### src/rtl/opc_intc_pkg.sv
// Shared definitions for the OPC interrupt controller: register offsets,
// FSM state encoding and the spurious-vector helper.
package opc_intc_pkg;

  localparam logic [2:0] INTC_MASK = 3'd0;
  localparam logic [2:0] INTC_EDGE = 3'd1;
  localparam logic [2:0] INTC_PEND = 3'd2;
  localparam logic [2:0] INTC_INSV = 3'd3;
  localparam logic [2:0] INTC_VEC  = 3'd4;

  typedef enum logic {
    IDLE = 1'b0,
    REQ  = 1'b1
  } intc_state_t;

  // Vector returned when the CPU acknowledges with nothing requested:
  // the slot immediately after the last real channel.
  function automatic logic [15:0] spurious_vec(input logic [15:0] base,
                                               input int nchan,
                                               input int stride);
    return 16'(32'(base) + 32'(nchan * stride));
  endfunction

endpackage

### src/rtl/opc_intc_if.sv
// CPU I/O-space register bus for the interrupt controller.
interface opc_intc_if;
  logic        io_sel;
  logic        io_rnw;
  logic [2:0]  io_addr;
  logic [15:0] io_din;
  logic [15:0] io_dout;

  modport master (output io_sel, io_rnw, io_addr, io_din, input io_dout);
  modport slave  (input io_sel, io_rnw, io_addr, io_din, output io_dout);
endinterface

### src/rtl/opc_intc_sync.sv
// Two-flop synchroniser for one active-low interrupt line, plus a third
// flop holding the previous synchronised value for falling-edge detection.
module opc_intc_sync (
  input  logic clk,
  input  logic reset,
  input  logic clken,
  input  logic irq_b,
  output logic sync_b,
  output logic fall
);
  logic s0_q, s1_q, s2_q;
  logic s0_d, s1_d, s2_d;

  always_comb begin
    s0_d = s0_q;
    s1_d = s1_q;
    s2_d = s2_q;
    if (clken) begin
      s0_d = irq_b;
      s1_d = s0_q;
      s2_d = s1_q;
    end
  end

  always_ff @(posedge clk or posedge reset) begin
    if (reset) begin
      s0_q <= 1'b1;
      s1_q <= 1'b1;
      s2_q <= 1'b1;
    end else begin
      s0_q <= s0_d;
      s1_q <= s1_d;
      s2_q <= s2_d;
    end
  end

  assign sync_b = s1_q;
  assign fall   = ~s1_q & s2_q;
endmodule

### src/rtl/opc_intc.sv
// Prioritised NCHAN-channel interrupt controller for the OPC CPU.
// Define OPC_INTC_NEST_EN to allow higher-priority channels to preempt.
module opc_intc
  import opc_intc_pkg::*;
#(
  parameter int          NCHAN         = 8,
  parameter logic [15:0] VECTOR_BASE   = 16'h0002,
  parameter int          VECTOR_STRIDE = 2
) (
  input  logic             clk,
  input  logic             reset,
  input  logic             clken,
  input  logic [NCHAN-1:0] irq_b,
  output logic             int_o_b,
  input  logic             int_ack,
  input  logic             eoi,
  output logic [15:0]      vector,
  opc_intc_if.slave        io
);

  logic [NCHAN-1:0] sync_b, fall;
  logic [NCHAN-1:0] mask_q, mask_d, edge_q, edge_d;
  logic [NCHAN-1:0] pend_q, pend_d, insv_q, insv_d;
  logic [NCHAN-1:0] elig, pend_clr, insv_clr, insv_set, cur_bit, eoi_lowest;
  logic [15:0]      elig16, cur_onehot16;
  logic [15:0]      vec_q, vec_d, vector_q, vector_d, vec_calc, dout_w;
  logic [3:0]       cur_q, cur_d, idx;
  logic             any_elig, wr, int_o_b_q, int_o_b_d;
  intc_state_t      state_q, state_d;
  logic             unused_bits;

  generate
    for (genvar gi = 0; gi < NCHAN; gi++) begin : g_chan
      opc_intc_sync u_sync (
        .clk    (clk),
        .reset  (reset),
        .clken  (clken),
        .irq_b  (irq_b[gi]),
        .sync_b (sync_b[gi]),
        .fall   (fall[gi])
      );
`ifdef OPC_INTC_NEST_EN
      assign elig[gi] = pend_q[gi] & mask_q[gi] & ~|insv_q[gi:0];
`else
      assign elig[gi] = pend_q[gi] & mask_q[gi] & ~|insv_q;
`endif
    end
  endgenerate

  // Lowest index wins: scan from the top so the last hit is the winner.
  always_comb begin
    idx = '0;
    for (int i = NCHAN - 1; i >= 0; i--) begin
      if (elig[i]) idx = 4'(i);
    end
  end

  always_comb begin
    elig16 = '0;
    elig16[NCHAN-1:0] = elig;
  end

  assign any_elig     = |elig;
  assign vec_calc     = 16'(32'(VECTOR_BASE) + 32'(idx) * VECTOR_STRIDE);
  assign cur_onehot16 = 16'd1 << cur_q;
  assign cur_bit      = cur_onehot16[NCHAN-1:0];
  assign eoi_lowest   = insv_q & (~insv_q + NCHAN'(1));
  assign wr           = io.io_sel & ~io.io_rnw & clken;

  always_comb begin
    mask_d    = mask_q;
    edge_d    = edge_q;
    pend_d    = pend_q;
    insv_d    = insv_q;
    vec_d     = vec_q;
    vector_d  = vector_q;
    cur_d     = cur_q;
    state_d   = state_q;
    int_o_b_d = int_o_b_q;
    pend_clr  = '0;
    insv_clr  = '0;
    insv_set  = '0;
    if (clken) begin
      if (wr) begin
        case (io.io_addr)
          INTC_MASK: mask_d   = io.io_din[NCHAN-1:0];
          INTC_EDGE: edge_d   = io.io_din[NCHAN-1:0];
          INTC_PEND: pend_clr = io.io_din[NCHAN-1:0] & edge_q;
          default: ;
        endcase
      end
      if (eoi) insv_clr = eoi_lowest;
      case (state_q)
        IDLE: begin
          if (int_ack) vector_d = spurious_vec(VECTOR_BASE, NCHAN, VECTOR_STRIDE);
          if (any_elig) begin
            state_d = REQ;
            cur_d   = idx;
            vec_d   = vec_calc;
          end
        end
        REQ: begin
          if (int_ack) begin
            state_d  = IDLE;
            insv_set = cur_bit;
            pend_clr = pend_clr | (cur_bit & edge_q);
            vector_d = vec_q;
          end else if (!elig16[cur_q]) begin
            state_d = IDLE;
          end
        end
        default: state_d = IDLE;
      endcase
      // A fresh edge outranks any clear on the same cycle.
      pend_d    = (((pend_q & ~pend_clr) | fall) & edge_q) | (~sync_b & ~edge_q);
      insv_d    = (insv_q & ~insv_clr) | insv_set;
      int_o_b_d = (state_d != REQ);
    end
  end

  always_ff @(posedge clk or posedge reset) begin
    if (reset) begin
      mask_q    <= '0;
      edge_q    <= '0;
      pend_q    <= '0;
      insv_q    <= '0;
      vec_q     <= VECTOR_BASE;
      vector_q  <= VECTOR_BASE;
      cur_q     <= '0;
      state_q   <= IDLE;
      int_o_b_q <= 1'b1;
    end else begin
      mask_q    <= mask_d;
      edge_q    <= edge_d;
      pend_q    <= pend_d;
      insv_q    <= insv_d;
      vec_q     <= vec_d;
      vector_q  <= vector_d;
      cur_q     <= cur_d;
      state_q   <= state_d;
      int_o_b_q <= int_o_b_d;
    end
  end

  always_comb begin
    dout_w = '0;
    case (io.io_addr)
      INTC_MASK: dout_w[NCHAN-1:0] = mask_q;
      INTC_EDGE: dout_w[NCHAN-1:0] = edge_q;
      INTC_PEND: dout_w[NCHAN-1:0] = pend_q;
      INTC_INSV: dout_w[NCHAN-1:0] = insv_q;
      INTC_VEC:  dout_w            = vec_q;
      default:   dout_w            = '0;
    endcase
  end

  assign io.io_dout  = dout_w;
  assign int_o_b     = int_o_b_q;
  assign vector      = vector_q;
  assign unused_bits = &{1'b0, io.io_din, cur_onehot16, elig16};

endmodule

### src/flat_wrapper.sv
// flat-port wrapper written by rule: the top's interface ports become plain ports
module opc_intc_flat import opc_intc_pkg::*;
#(
  parameter int          NCHAN         = 8,
  parameter logic [15:0] VECTOR_BASE   = 16'h0002,
  parameter int          VECTOR_STRIDE = 2
)
  (clk, reset, clken, irq_b, int_o_b, int_ack, eoi, vector, io_io_sel, io_io_rnw, io_io_addr, io_io_din, io_io_dout);
  opc_intc_if io_i ();
  input  logic clk;
  input  logic reset;
  input  logic clken;
  input  logic [NCHAN-1:0] irq_b;
  output logic int_o_b;
  input  logic int_ack;
  input  logic eoi;
  output logic [15:0] vector;
  input wire logic [$bits(io_i.io_sel)-1:0] io_io_sel;
  input wire logic [$bits(io_i.io_rnw)-1:0] io_io_rnw;
  input wire logic [$bits(io_i.io_addr)-1:0] io_io_addr;
  input wire logic [$bits(io_i.io_din)-1:0] io_io_din;
  output wire logic [$bits(io_i.io_dout)-1:0] io_io_dout;
  assign io_i.io_sel = io_io_sel;
  assign io_i.io_rnw = io_io_rnw;
  assign io_i.io_addr = io_io_addr;
  assign io_i.io_din = io_io_din;
  assign io_io_dout = io_i.io_dout;
  opc_intc #(.NCHAN(NCHAN), .VECTOR_BASE(VECTOR_BASE), .VECTOR_STRIDE(VECTOR_STRIDE)) u_core (.clk(clk), .reset(reset), .clken(clken), .irq_b(irq_b), .int_o_b(int_o_b), .int_ack(int_ack), .eoi(eoi), .vector(vector), .io(io_i));
endmodule
### config.mk
export PLATFORM = asap7
export DESIGN_NAME = opc_intc_flat
export DESIGN_NICKNAME = d
export VERILOG_FILES = /design/src/rtl/opc_intc_pkg.sv /design/src/rtl/opc_intc_if.sv /design/src/rtl/opc_intc_sync.sv /design/src/rtl/opc_intc.sv /design/src/flat_wrapper.sv
export SDC_FILE = /design/constraint.sdc
export NUM_CORES = 1
export LEC_CHECK = 0
export BUFFER_PORTS_ARGS = -buffer_cell BUFx2_ASAP7_75t_R
export CAP_MARGIN = 10
export CORE_ASPECT_RATIO = 1.2
export CORE_MARGIN = 2
export CORE_UTILIZATION = 52
export CORNER = BC
export CTS_BUF_LIST = BUFx16f_ASAP7_75t_R
export DETAILED_ROUTE_END_ITERATION = 10
export GPL_ROUTABILITY_DRIVEN = 0
export PLACE_DENSITY = 0.81
export SLEW_MARGIN = 20
export SYNTH_ARGS = -nofsm -noshare
export SYNTH_HDL_FRONTEND = slang
export SYNTH_HIERARCHICAL = 1
export SYNTH_MINIMUM_KEEP_SIZE = 0
export SYNTH_SLANG_ARGS = --single-unit
### constraint.sdc
# times in ps, capacitances in fF
create_clock -name clk -period 414 [get_ports clk]
set_input_delay 62.1 -clock clk [delete_from_list [all_inputs] [get_ports clk]]
set_output_delay 62.1 -clock clk [all_outputs]
set_load 10 [all_outputs]
-- Word level (Yosys, flattened, before mapping)
Index checks and enable logic that the tools add are counted.
- $add $sub $neg: 2
- $lt $le $gt $ge: 1
- eq/ne operators: 6
- shifts and indexed selects: 1
- muxes and demuxes: 31
- bitwise operators: 53
- reductions and logical operators: 8
- operators by type and width (cell ; count):
    2-to-1 mux 8 bit ; 12
    bitwise AND 8 bit ; 7
    inverter 8 bit ; 5
    case mux 8 bit (5 select lines) ; 1
    2-to-1 mux 16 bit ; 2
    bitwise OR 8 bit ; 4
    case mux 16 bit (2 select lines) ; 1
    2-to-1 mux 4 bit ; 7
    bitwise AND 1 bit ; 26
    OR reduction 8 bit ; 2
    AND reduction 3 bit ; 4
    inverter 1 bit ; 11
    adder 8 x 1 -> 8 bit (second input constant) ; 1
    << shifter 1 x 4 -> 8 bit (first input constant) ; 1
    adder 2 x 5 -> 6 bit (first input constant) ; 1
    == test 3 x 2 -> 1 bit (second input constant) ; 2
    < comparator 4 x 5 -> 1 bit (second input constant) ; 1
    2-to-1 mux 1 bit ; 5
    binary-select mux 1 bit (select 4 bit) ; 1
    inequality test 2 bit (second input constant) ; 2
    == test 3 x 1 -> 1 bit (second input constant) ; 1
    == test 3 bit (second input constant) ; 1
    zero test 3 bit ; 1
    2-to-1 mux 3 bit ; 1
    2 further kinds ; 2
- flip-flop bits (word level): 94
- input port bits: 34
- output and inout bits: 33
- word-level logic and storage cells: 135

-- Logic depth before layout (Yosys ltp)
Gate-level depths: netlist (run 1).
- depth after elaboration: 14
- gate-level depth with buffers: 8
- gate-level depth less buffers: 5

-- By module
The synthesis (run 1) kept the hierarchy.
- modules (own cells, without submodules) (module ; instances ; cells each ; area an instance (µm²) ; seq. area each (µm²)):
    opc_intc ; 1 ; 340 ; 45.315 ; 17.059
    opc_intc_sync ; 8 ; 15 ; 2.056 ; 1.137

-- Least setup slack after synthesis (run 1)
Ideal clock, no wire load.
- path type: input to output
- start: in io_io_addr[0]
- end: out io_io_dout[2]
- data arrival time: 193.8 ps
- data required time: 351.9 ps
- slack: 158.1 ps
- stages on the path: 6
- buffers on the path: 1
- cell sequence: BUFx3 INVx1 NAND2x1 OA22x2 OA222x2 INVx1
- longest elaborated chain between the ends: 2
- elaborated cells on any way between the ends: 6
- those cells by class: eq/ne: 4; mux: 1; reduce/logical: 1
- RTL lines (what ; RTL line ; source):
    start, declared ; flat_wrapper.sv:20 ; input wire logic [$bits(io_i.io_addr)-1:0] io_io_addr;
    == test 3 bit (tied with other cells) ; opc_intc.sv:147 ; case (io.io_addr)
    case mux 8 bit (5 select lines) (*) ; opc_intc.sv:147 ;
    end, declared ; flat_wrapper.sv:22 ; output wire logic [$bits(io_i.io_dout)-1:0] io_io_dout;
Mark *: on every way between the ends. The rest lies on a longest branch, timed or not.

-- Worst setup path after layout (run 1)
- start: in io_io_addr[0]
- end: out io_io_dout[1]
Same word-level chain as after synthesis.

==> flow_summary.yaml, run 1 <==
run_status:
  outcome: "completed"
timing:
  fin_crit_ps: 279
  setup_violations: 0
  slew_headroom_pct: 52.2
  max_freq_mhz: 3590
  tightest_slew_ps: 153
  min_period_over_period_pct: 67.3
  skew_ps: 7.22
  tns_ps: 0
  drv_slew: 0
  hold_viol: 0
  rsz0062_at_grt: "no"
cts:
  hold_buffers: 0
  htreeDepth: 3
  cts_setup_buffers: 0
  clock_latency_ps: 42
  cts.sinks: 69
  clkTransAtPathRegs_ps: 9
  clockRootBuffer: "BUFx16f"
  cts_tree: "built"
  cts_resized: 0
  numCtsBuffers: 9
  clockBufferDepth: 2
final_layout:
  drive_gt1_share_pct: 31.1
  diodes: 0
  fin_util_pct: 61.6
  fin_area_um2: 70.6
  fin_nets: 588
  syn_to_final_growth_pct: 14.4
yosys:
  yosys.area.top_type: "DFFASRHQNx1"
  synth_seq_cells: 69
  synth_top_cells_by_area: "DFFASRHQNx1 (42%), NAND2x1 (9.2%), OA21x2 (8.6%)"
  ys_seq_area_share_pct: 42.4
  syn_area_per_cell_um2: 0.134
  postSynthCellCount: 460
  synth_top_area_share_pct: 42.4
  synth_area_um2: 61.8
  yosysWarningCount: 41
  synth_cell_types: 40
global_route:
  grt_pass1_vias: 3963
  grt_max_degree: 47
  grt_pass1_wl_um: 1990
  gr-total-overflow: 0
  grt.total_usage_pct: 6.90
setup_path:
  cp-start-kind: "input port"
  critPathArrivalTime_ps: 216
  r2r-start: "u_core/pend_q[7]$_DFFE_PP0P_"
  rr_worst_depth: 5
  criticalPathCategory: "in2out"
  crit_slowest_cell: "NAND2x1"
  crit_chain: "BUFx2 > INVx1 > NAND2x1 > OA22x2 > OA222x2 > INVx1 > BUFx2"
  r2r_end: "u_core/vec_q[2]$_DFFE_PP0P_"
  critical_path_required_ps: 352
  r2r_setup_slack_ps: 200
  cpPeakStageDelay_ps: 30
  endpoint_kind: "primary output"
  path_max_fanout: 7
die:
  die_w_um: 13.9
  initial_core_util_pct: 53.8
  core_region_area_um2: 115
  die_h_um: 15.9
  rows: 43
  die-area_um2: 222
  ios: 67
placement:
  placed_cell_area_um2: 67.3
  dp_hpwl_um: 967
  numPortBuffers: 38
route:
  antenna_left: 0
  wl_per_cell_um: 1.91
  dr.first_iter.drc_count: 125
  drc_errors: 0
  via_count: 4336
  routed_via_density: 6.72
  wl_um: 1230
  first_pass_iters: 4
flow_run:
  maxCapViolations: 0
pwr:
  power_density_mw_per_mm2: 16100
  ir_worst_vdd_uv: 5950
  power.leakage_nw: 35.1
min_path:
  worst_hold_path_type: "in2reg"
  whs_path_depth: 2
  hold_start: "irq_b[7]"
  hold_end: "u_core/g_chan[7].u_sync/s0_q$_DFFE_PP1P_"
==> state kept, by name, summed over array words and instances, names as in the netlist <==
name and flops:
u_core/g_chan.u_sync/sync_b 8, u_core/cur_q 3, u_core/pend_q 8, u_core/state_q 1, u_core/vec_q 4, u_core/int_o_b 1
u_core/vector 4, u_core/mask_q 8, u_core/insv_q 8, u_core/g_chan.u_sync/s0_q 8, u_core/g_chan.u_sync/s2_q 8, u_core/edge_q 8
==> placed cells by master, fill, tap and decap left out, types with 9 or more instances in the layout <==
cell	synthesis	final
OAI21x1	15	15
TIEHIx1	9	69
INVx2	9	14
INVx3	9	9
OA21x2	52	52
AO21x1	19	19
INVx1	52	53
NAND2x1	65	65
OAI22x1	12	12
BUFx2	23	38
OR3x1	11	11
DFFASRHQNx1	69	69
AND2x2	19	19
AND3x1	17	17
TIELOx1	1	20
BUFx16f	0	9
==> Yosys cell counts, drive strengths merged <==
cell type,count
AND2,19
AND3,17
AND4,11
AND5,1
AO21,20
AO22,3
AO221,2
AO31,1
AO32,2
AOI21,6
AOI211,3
AOI22,1
BUF,36
DFFASRHQN,69
INV,70
NAND2,65
NOR2,6
NOR3,1
OA21,52
OA211,7
OA22,6
OA222,4
OA31,1
OAI21,15
OAI22,12
OR2,4
OR3,12
OR4,3
OR5,1
TIEHI,9
TIELO,1
==> routing by layer <==
metal | global-route usage, % | routed length, µm
M2 | 14.7 | 429
M3 | 14.2 | 613
M4 | 2.62 | 147
M5 | 2.09 | 42
M6 | 0 | 0
M7 | 0 | 0
==> power breakdown <==
group          total [W]  switching [W]  internal [W]
Clock           0.000315       0.000112      0.000202
Combinational   0.000436       0.000249      0.000187
Sequential      0.000390      0.0000832      0.000307
Total            0.00114       0.000444      0.000696
==> cells by family after synthesis <==
| kind of cell | share of synthesized area, % |
|---|---|
| AND/OR/NAND/NOR | 20.5 |
| AO/OA/AOI/OAI | 25.4 |
| buffers and inverters | 11.0 |
| flip-flops | 42.4 |
| other | 0.708 |
==> through the flow <==
step | cells | hold WS [ps] | setup slack [ps] | power (W)
detailed placement | 629 | 40.0 | 138 | 0.000824
global route | 645 | 34.8 | 131 | 0.00117
CTS | 645 | 37.6 | 138 | 0.00114
finish | 645 | 34.7 | 135 | 0.00114
global placement | 629 | 39.2 | 139 | 0.000817
floorplan | 539 | 38.0 | 158 | 0.000774
==> final cells by class <==
class                           instances  area [µm²]
Fill cell                             606        44.1
Multi-Input combinational cell        275        28.4
Sequential cell                        69        26.2
Tie cell                               89        3.89
Inverter                               70        3.46
Timing Repair Buffer                   40        2.95
Clock buffer                            9        2.89
Tap cell                               86        2.51
Clock inverter                          7       0.423
==> worst max-delay path: cells and delay by family <==
family | cells | cell delay [ps]
buffers and inverters | 4 | 71
AOI/OAI and AO/OA | 2 | 49
and+or+nand+nor | 1 | 30
==> how the worst max path moves through the flow <==
stage                       start       endpoint  slack, ps  depth (start not counted)
CTS                 io_io_addr[0]  io_io_dout[1]        138                          7
floorplan           io_io_addr[0]  io_io_dout[2]        158                          6
detailed placement  io_io_addr[0]  io_io_dout[1]        138                          7
global route        io_io_addr[0]  io_io_dout[2]        131                          7
finish              io_io_addr[0]  io_io_dout[1]        135                          7
global placement    io_io_addr[0]  io_io_dout[4]        139                          7
(Power assumes the default switching activity.)
==> inputs of run 2 (changes only) <==
- ABC_AREA: unset -> 1
- PLACE_DENSITY: 0.81 -> 0.83
- clock period: 414 -> 250 ps (I/O delays scaled with it)
==> run 2 against run 1 <==
Net effect:
- worst setup slack worse by 130 ps
- synthesized cell count up 13%
- combinational power rose by 100%
- largest cell class unchanged
- critical path depth grew 4
- clock power up 75%
- via count grew 6.0%
- register-to-register slack lost 190 ps
- first-iteration DRC count decreased by 13%
- core utilization is 0.64 points higher
- count of clock-buffer cells in the layout did not move
- die area up 4.8%
==> flow_summary.yaml, run 2 <==
run_status:
  outcome: "completed"
final_layout:
  syn_to_final_growth_pct: 17.1
  fin_nets: 665
  drive_gt1_share_pct: 21.4
  final_cell_mix: "INVx1 (106), DFFASRHQNx1 (69), TIEHIx1 (69)"
  final_cells: 726
  diodes: 0
  multi_input_area_um2: 31.3
  regArea_um2: 26.2
  fin_area_um2: 77.1
  final_common_cell: "INVx1"
  fillers: 653
yosys:
  yosysWarningCount: 41
  synth_top_area_share_pct: 39.7
  synth_area_um2: 65.9
  synth_top_cells_by_area: "DFFASRHQNx1 (40%), NAND2x2 (8.6%), INVx1 (7.0%)"
  syn_area_per_cell_um2: 0.127
  yosys.area.top_type: "DFFASRHQNx1"
  synth_seq_cells: 69
  synth_most_common_cell: "INVx1"
  synth_cell_types: 26
  ys_seq_area_share_pct: 39.7
  postSynthCellCount: 520
  ys.flop_type: "DFFASRHQNx1"
  ys_async_sr_fraction_pct: 100
  synthTopCellsByCount: "INVx1 (106), DFFASRHQNx1 (69), NOR2x1 (53)"
route:
  dr_wl_m4_um: 127
  wl_m3_um: 713
  wl_um: 1310
  top_layer_used: "M5"
  via_count: 4596
  wl_per_cell_um: 1.80
  dr.first_iter.drc_count: 109
  drc_errors: 0
  wl_m2_um: 419
  first_pass_iters: 4
  routed_via_density: 6.33
  antenna_left: 0
global_route:
  grt_pass1_vias: 4286
  grt.total_usage_pct: 6.90
  grt_pass1_wl_um: 2130
  grt_max_degree: 39
  gr-total-overflow: 0
die:
  rows: 45
  ios: 67
  die_h_um: 16.3
  die-area_um2: 233
  die_w_um: 14.3
  core_region_area_um2: 124
  initial_core_util_pct: 53.1
cts:
  hold_buffers: 0
  clockBufferDepth: 2
  clkTransAtPathRegs_ps: 10
  clock_latency_ps: 37
  cts_tree: "built"
  cts_setup_buffers: 0
  clockRootBuffer: "BUFx16f"
  numCtsBuffers: 9
  htreeDepth: 3
  cts.sinks: 69
setup_path:
  path_max_fanout: 9
  r2r-start: "u_core/insv_q[0]$_DFFE_PP0P_"
  critical_path_required_ps: 273
  rr_worst_depth: 11
  r2r_end: "u_core/vec_q[2]$_DFFE_PP0P_"
  r2r_setup_slack_ps: 8
  criticalPathCategory: "reg2reg"
  critPathArrivalTime_ps: 266
  endpoint_kind: "flip-flop"
  cp-start-kind: "flip-flop"
timing:
  min_period_over_period_pct: 96.8
  setup_violations: 0
  max_freq_mhz: 4130
  skew_ps: 3.15
  drv_slew: 0
  slew_headroom_pct: 59.1
  tns_ps: 0
  fin_crit_ps: 242
  hold_viol: 0
  rsz0062_at_grt: "no"
  tightest_slew_ps: 131
  holdWs_ps: 12.8
placement:
  placed_cell_area_um2: 73.6
  post-place-cells: 710
  dp_hpwl_um: 1050
  numPortBuffers: 38
min_path:
  worst_hold_path_type: "in2reg"
  whs_path_depth: 3
  hold_end: "u_core/g_chan[1].u_sync/s0_q$_DFFE_PP1P_"
  hold_start: "irq_b[1]"
pwr:
  power.leakage_nw: 37.8
  ir_worst_vdd_uv: 11700
  power_density_mw_per_mm2: 25900
  p_total_w: 0.00200
flow_run:
  maxCapViolations: 0
==> run 2: cell types whose count changed after synthesis, sizes merged, moves of 8 or more <==
cell	delta
OR3	-12
INV	+53
AO32	+14
NAND2	+23
OA21	-51
AND4	-10
AO221	+13
AO21	+18
BUF	-11
NOR2	+50
OAI21	+10
OAI22	-8
==> run 2: worst max-delay path by stage <==
stage / to / start / cells after the start / slack (ps)
2_1_floorplan: u_core/cur_q[0]$_DFFE_PP0P_ / u_core/insv_q[2]$_DFFE_PP0P_ / 10 / 18
3_3_place_gp: u_core/vec_q[2]$_DFFE_PP0P_ / u_core/insv_q[6]$_DFFE_PP0P_ / 11 / 15
3_5_place_dp: u_core/vec_q[2]$_DFFE_PP0P_ / u_core/insv_q[6]$_DFFE_PP0P_ / 11 / 14
4_1_cts: u_core/vec_q[2]$_DFFE_PP0P_ / u_core/insv_q[6]$_DFFE_PP0P_ / 11 / 10
5_1_grt: u_core/vec_q[2]$_DFFE_PP0P_ / u_core/insv_q[6]$_DFFE_PP0P_ / 11 / 2
6_report: u_core/vec_q[2]$_DFFE_PP0P_ / u_core/insv_q[0]$_DFFE_PP0P_ / 11 / 8
==> run 2: per-layer routing <==
layer | track usage, % | vias up
M7 | 0 | -
M1 | - | 1746
M4 | 1.97 | 45
M6 | 0 | 0
M5 | 1.97 | 0
M3 | 15.4 | 314
M2 | 13.9 | 2491
==> run 2: what timing repair did <==
action	CTS	global route
gates resized for setup	0	0
endpoints found under the hold margin	0	0
setup endpoints to repair	0	1
==> run 2: stage by stage <==
stage               setup slack, ps  util [%]
global placement               15.0      59.4
global route                   1.82      62.2
CTS                            9.58      62.2
finish                         7.90      62.2
floorplan                      17.9         -
detailed placement             13.7      59.4
==> run 2: layout make-up <==
| type | count | area share, % |
|---|---|---|
| well taps | 90 | 3.40 |
| repair buffers | 46 | 4.57 |
| flip-flops and latches | 69 | 33.9 |
| clock buffers | 9 | 3.74 |
| tie cells | 89 | 5.05 |
| multi-input cells | 293 | 40.6 |
| clock inverters | 7 | 0.794 |
| inverters | 123 | 7.94 |
==> run 2: kinds of logic (layout without fill, tap and decap cells) <==
| family | count (synthesis) | count (layout) | share of synthesized area (%) |
|---|---|---|---|
| flops | 69 | 69 | 39.7 |
| compound gates | 116 | 116 | 20.0 |
| other cells | 10 | 89 | 0.664 |
| simple gates | 177 | 177 | 27.6 |
| buf+inv | 148 | 185 | 12.1 |
==> run 2: critical path, cell delays in order, from the launching register on <==
cell	delay, ps
DFFASRHQNx1	51
NAND2x2	12
NOR2x2	17
NAND2x2	20
AOI21x1	24
NOR2x2	12
AOI21x1	20
NAND2x2	13
BUFx3	21
AOI21x1	11
NAND2x1	10
NAND2x2	9
==> run 2: power breakdown <==
| group | switching, W | leakage, nW | internal (W) |
|---|---|---|---|
| clock network | 0.000209 | 3.39 | 0.000343 |
| logic | 0.000608 | 26.7 | 0.000283 |
| registers | 0.0000885 | 7.75 | 0.000468 |
==> inputs of run 3 (changes only) <==
- REMOVE_ABC_BUFFERS: unset -> 1
==> run 3 against run 2 <==
Net effect:
- combinational power about the same
- largest power group unchanged
- hold slack is essentially flat
- sequential cell count did not move
==> flow_summary.yaml, run 3 (synthesis results as in run 2) <==
pwr:
  p_total_w: 0.00198
  power.leakage_nw: 37.8
  power_density_mw_per_mm2: 25600
  ir_worst_vdd_uv: 10700
min_path:
  worst_hold_path_type: "in2reg"
  whs_path_depth: 3
  hold_end: "u_core/g_chan[7].u_sync/s0_q$_DFFE_PP1P_"
  hold_start: "irq_b[7]"
setup_path:
  cp-start-kind: "flip-flop"
  critical_path_required_ps: 272
  criticalPathCategory: "reg2reg"
  r2r_setup_slack_ps: 9
  path_max_fanout: 9
  rr_worst_depth: 11
  endpoint_kind: "flip-flop"
  r2r-start: "u_core/insv_q[4]$_DFFE_PP0P_"
  critPathArrivalTime_ps: 262
  r2r_end: "u_core/vec_q[2]$_DFFE_PP0P_"
  cp-startpoint: "u_core/insv_q[4]$_DFFE_PP0P_"
die:
  ios: 67
  rows: 45
  die-area_um2: 233
  die_w_um: 14.3
  initial_core_util_pct: 53.1
  die_h_um: 16.3
  core_region_area_um2: 124
route:
  via_count: 4624
  dr.first_iter.drc_count: 130
  drc_errors: 0
  routed_via_density: 6.36
  wl_um: 1330
  first_pass_iters: 4
  wl_per_cell_um: 1.83
  antenna_left: 0
placement:
  post-place-cells: 711
  dp_hpwl_um: 1060
  numPortBuffers: 38
timing:
  skew_ps: 3.36
  tightest_slew_ps: 111
  rsz0062_at_grt: "no"
  hold_viol: 0
  holdWs_ps: 12.8
  max_freq_mhz: 4160
  fin_crit_ps: 241
  min_period_over_period_pct: 96.2
  drv_slew: 0
  tns_ps: 0
  slew_headroom_pct: 65.3
  setup_violations: 0
cts:
  cts_setup_buffers: 0
  cts.sinks: 69
  hold_buffers: 0
  numCtsBuffers: 9
  clockBufferDepth: 2
  clockRootBuffer: "BUFx16f"
  htreeDepth: 3
  cts_resized: 0
  clkTransAtPathRegs_ps: 9
  cts_tree: "built"
  clock_latency_ps: 38
global_route:
  grt_max_degree: 30
  grt.total_usage_pct: 7.06
  gr-total-overflow: 0
  grt_pass1_wl_um: 2130
  grt_pass1_vias: 4260
final_layout:
  fin_nets: 666
  syn_to_final_growth_pct: 17.0
  drive_gt1_share_pct: 21.2
  fin_util_pct: 62.1
  final_cells: 727
  final_cell_mix: "INVx1 (108), DFFASRHQNx1 (69), TIEHIx1 (69)"
  final_common_cell: "INVx1"
  diodes: 0
run_status:
  outcome: "completed"
flow_run:
  maxCapViolations: 0
run 3: changes by cell type in the layout (fill, tap and decap cells not counted):
cell	change
INVx2	+3
INVx1	+2
INVx4	-2
INVx5	-2
BUFx3	+1
INVx3	-1
run 3: how the worst max path moves through the flow:
| stage | end | slack [ps] | depth (start not counted) |
|---|---|---|---|
| after floorplan | u_core/cur_q[0]$_DFFE_PP0P_ | 18 | 10 |
| after global placement | u_core/vec_q[2]$_DFFE_PP0P_ | 17 | 11 |
| after detailed placement | u_core/vec_q[2]$_DFFE_PP0P_ | 14 | 11 |
| after CTS | u_core/vec_q[2]$_DFFE_PP0P_ | 11 | 11 |
| after global routing | u_core/vec_q[2]$_DFFE_PP0P_ | 0.05 | 11 |
| final | u_core/vec_q[2]$_DFFE_PP0P_ | 9 | 11 |
run 3: final cells by class:
class	count	area (µm²)
fillers	611	47.0
multi-input cells	293	31.3
flip-flops and latches	69	26.2
inverters	123	6.12
tie cells	89	3.89
repair buffers	47	3.62
clock buffers	9	2.89
well taps	90	2.62
clock inverters	7	0.423
run 3: metrics by stage:
| step | setup slack [ps] | area [µm²] |
|---|---|---|
| 2_1_floorplan | 18.4 | 67.5 |
| 3_3_place_gp | 16.9 | 73.7 |
| 3_5_place_dp | 14.3 | 73.7 |
| 4_1_cts | 10.9 | 77.0 |
| 5_1_grt | 0.0520 | 77.0 |
| 6_report | 9.47 | 77.0 |
run 3: routing by layer:
| metal | wire [µm] | track usage (%) | up-vias |
|---|---|---|---|
| M3 | 699 | 15.2 | 288 |
| M5 | 63 | 2.83 | 0 |
| M2 | 436 | 14.1 | 2539 |
| M1 | - | - | 1748 |
| M4 | 134 | 2.02 | 49 |
| M6 | 0 | 0 | 0 |
| M7 | 0 | 0 | - |
run 3: power breakdown:
part | internal, W | total [W] | switching, W
sequential | 0.000469 | 0.000557 | 0.0000887
combinational | 0.000283 | 0.000890 | 0.000607
clock | 0.000335 | 0.000529 | 0.000193
run 3: critical path, stage by stage (launching register included):
cell	delay, ps
DFFASRHQNx1	51
NAND2x2	12
NOR2x2	17
NAND2x2	21
AOI21x1	23
NOR2x2	12
AOI21x1	20
NAND2x2	13
BUFx3	21
AOI21x1	12
NAND2x1	10
NAND2x2	9
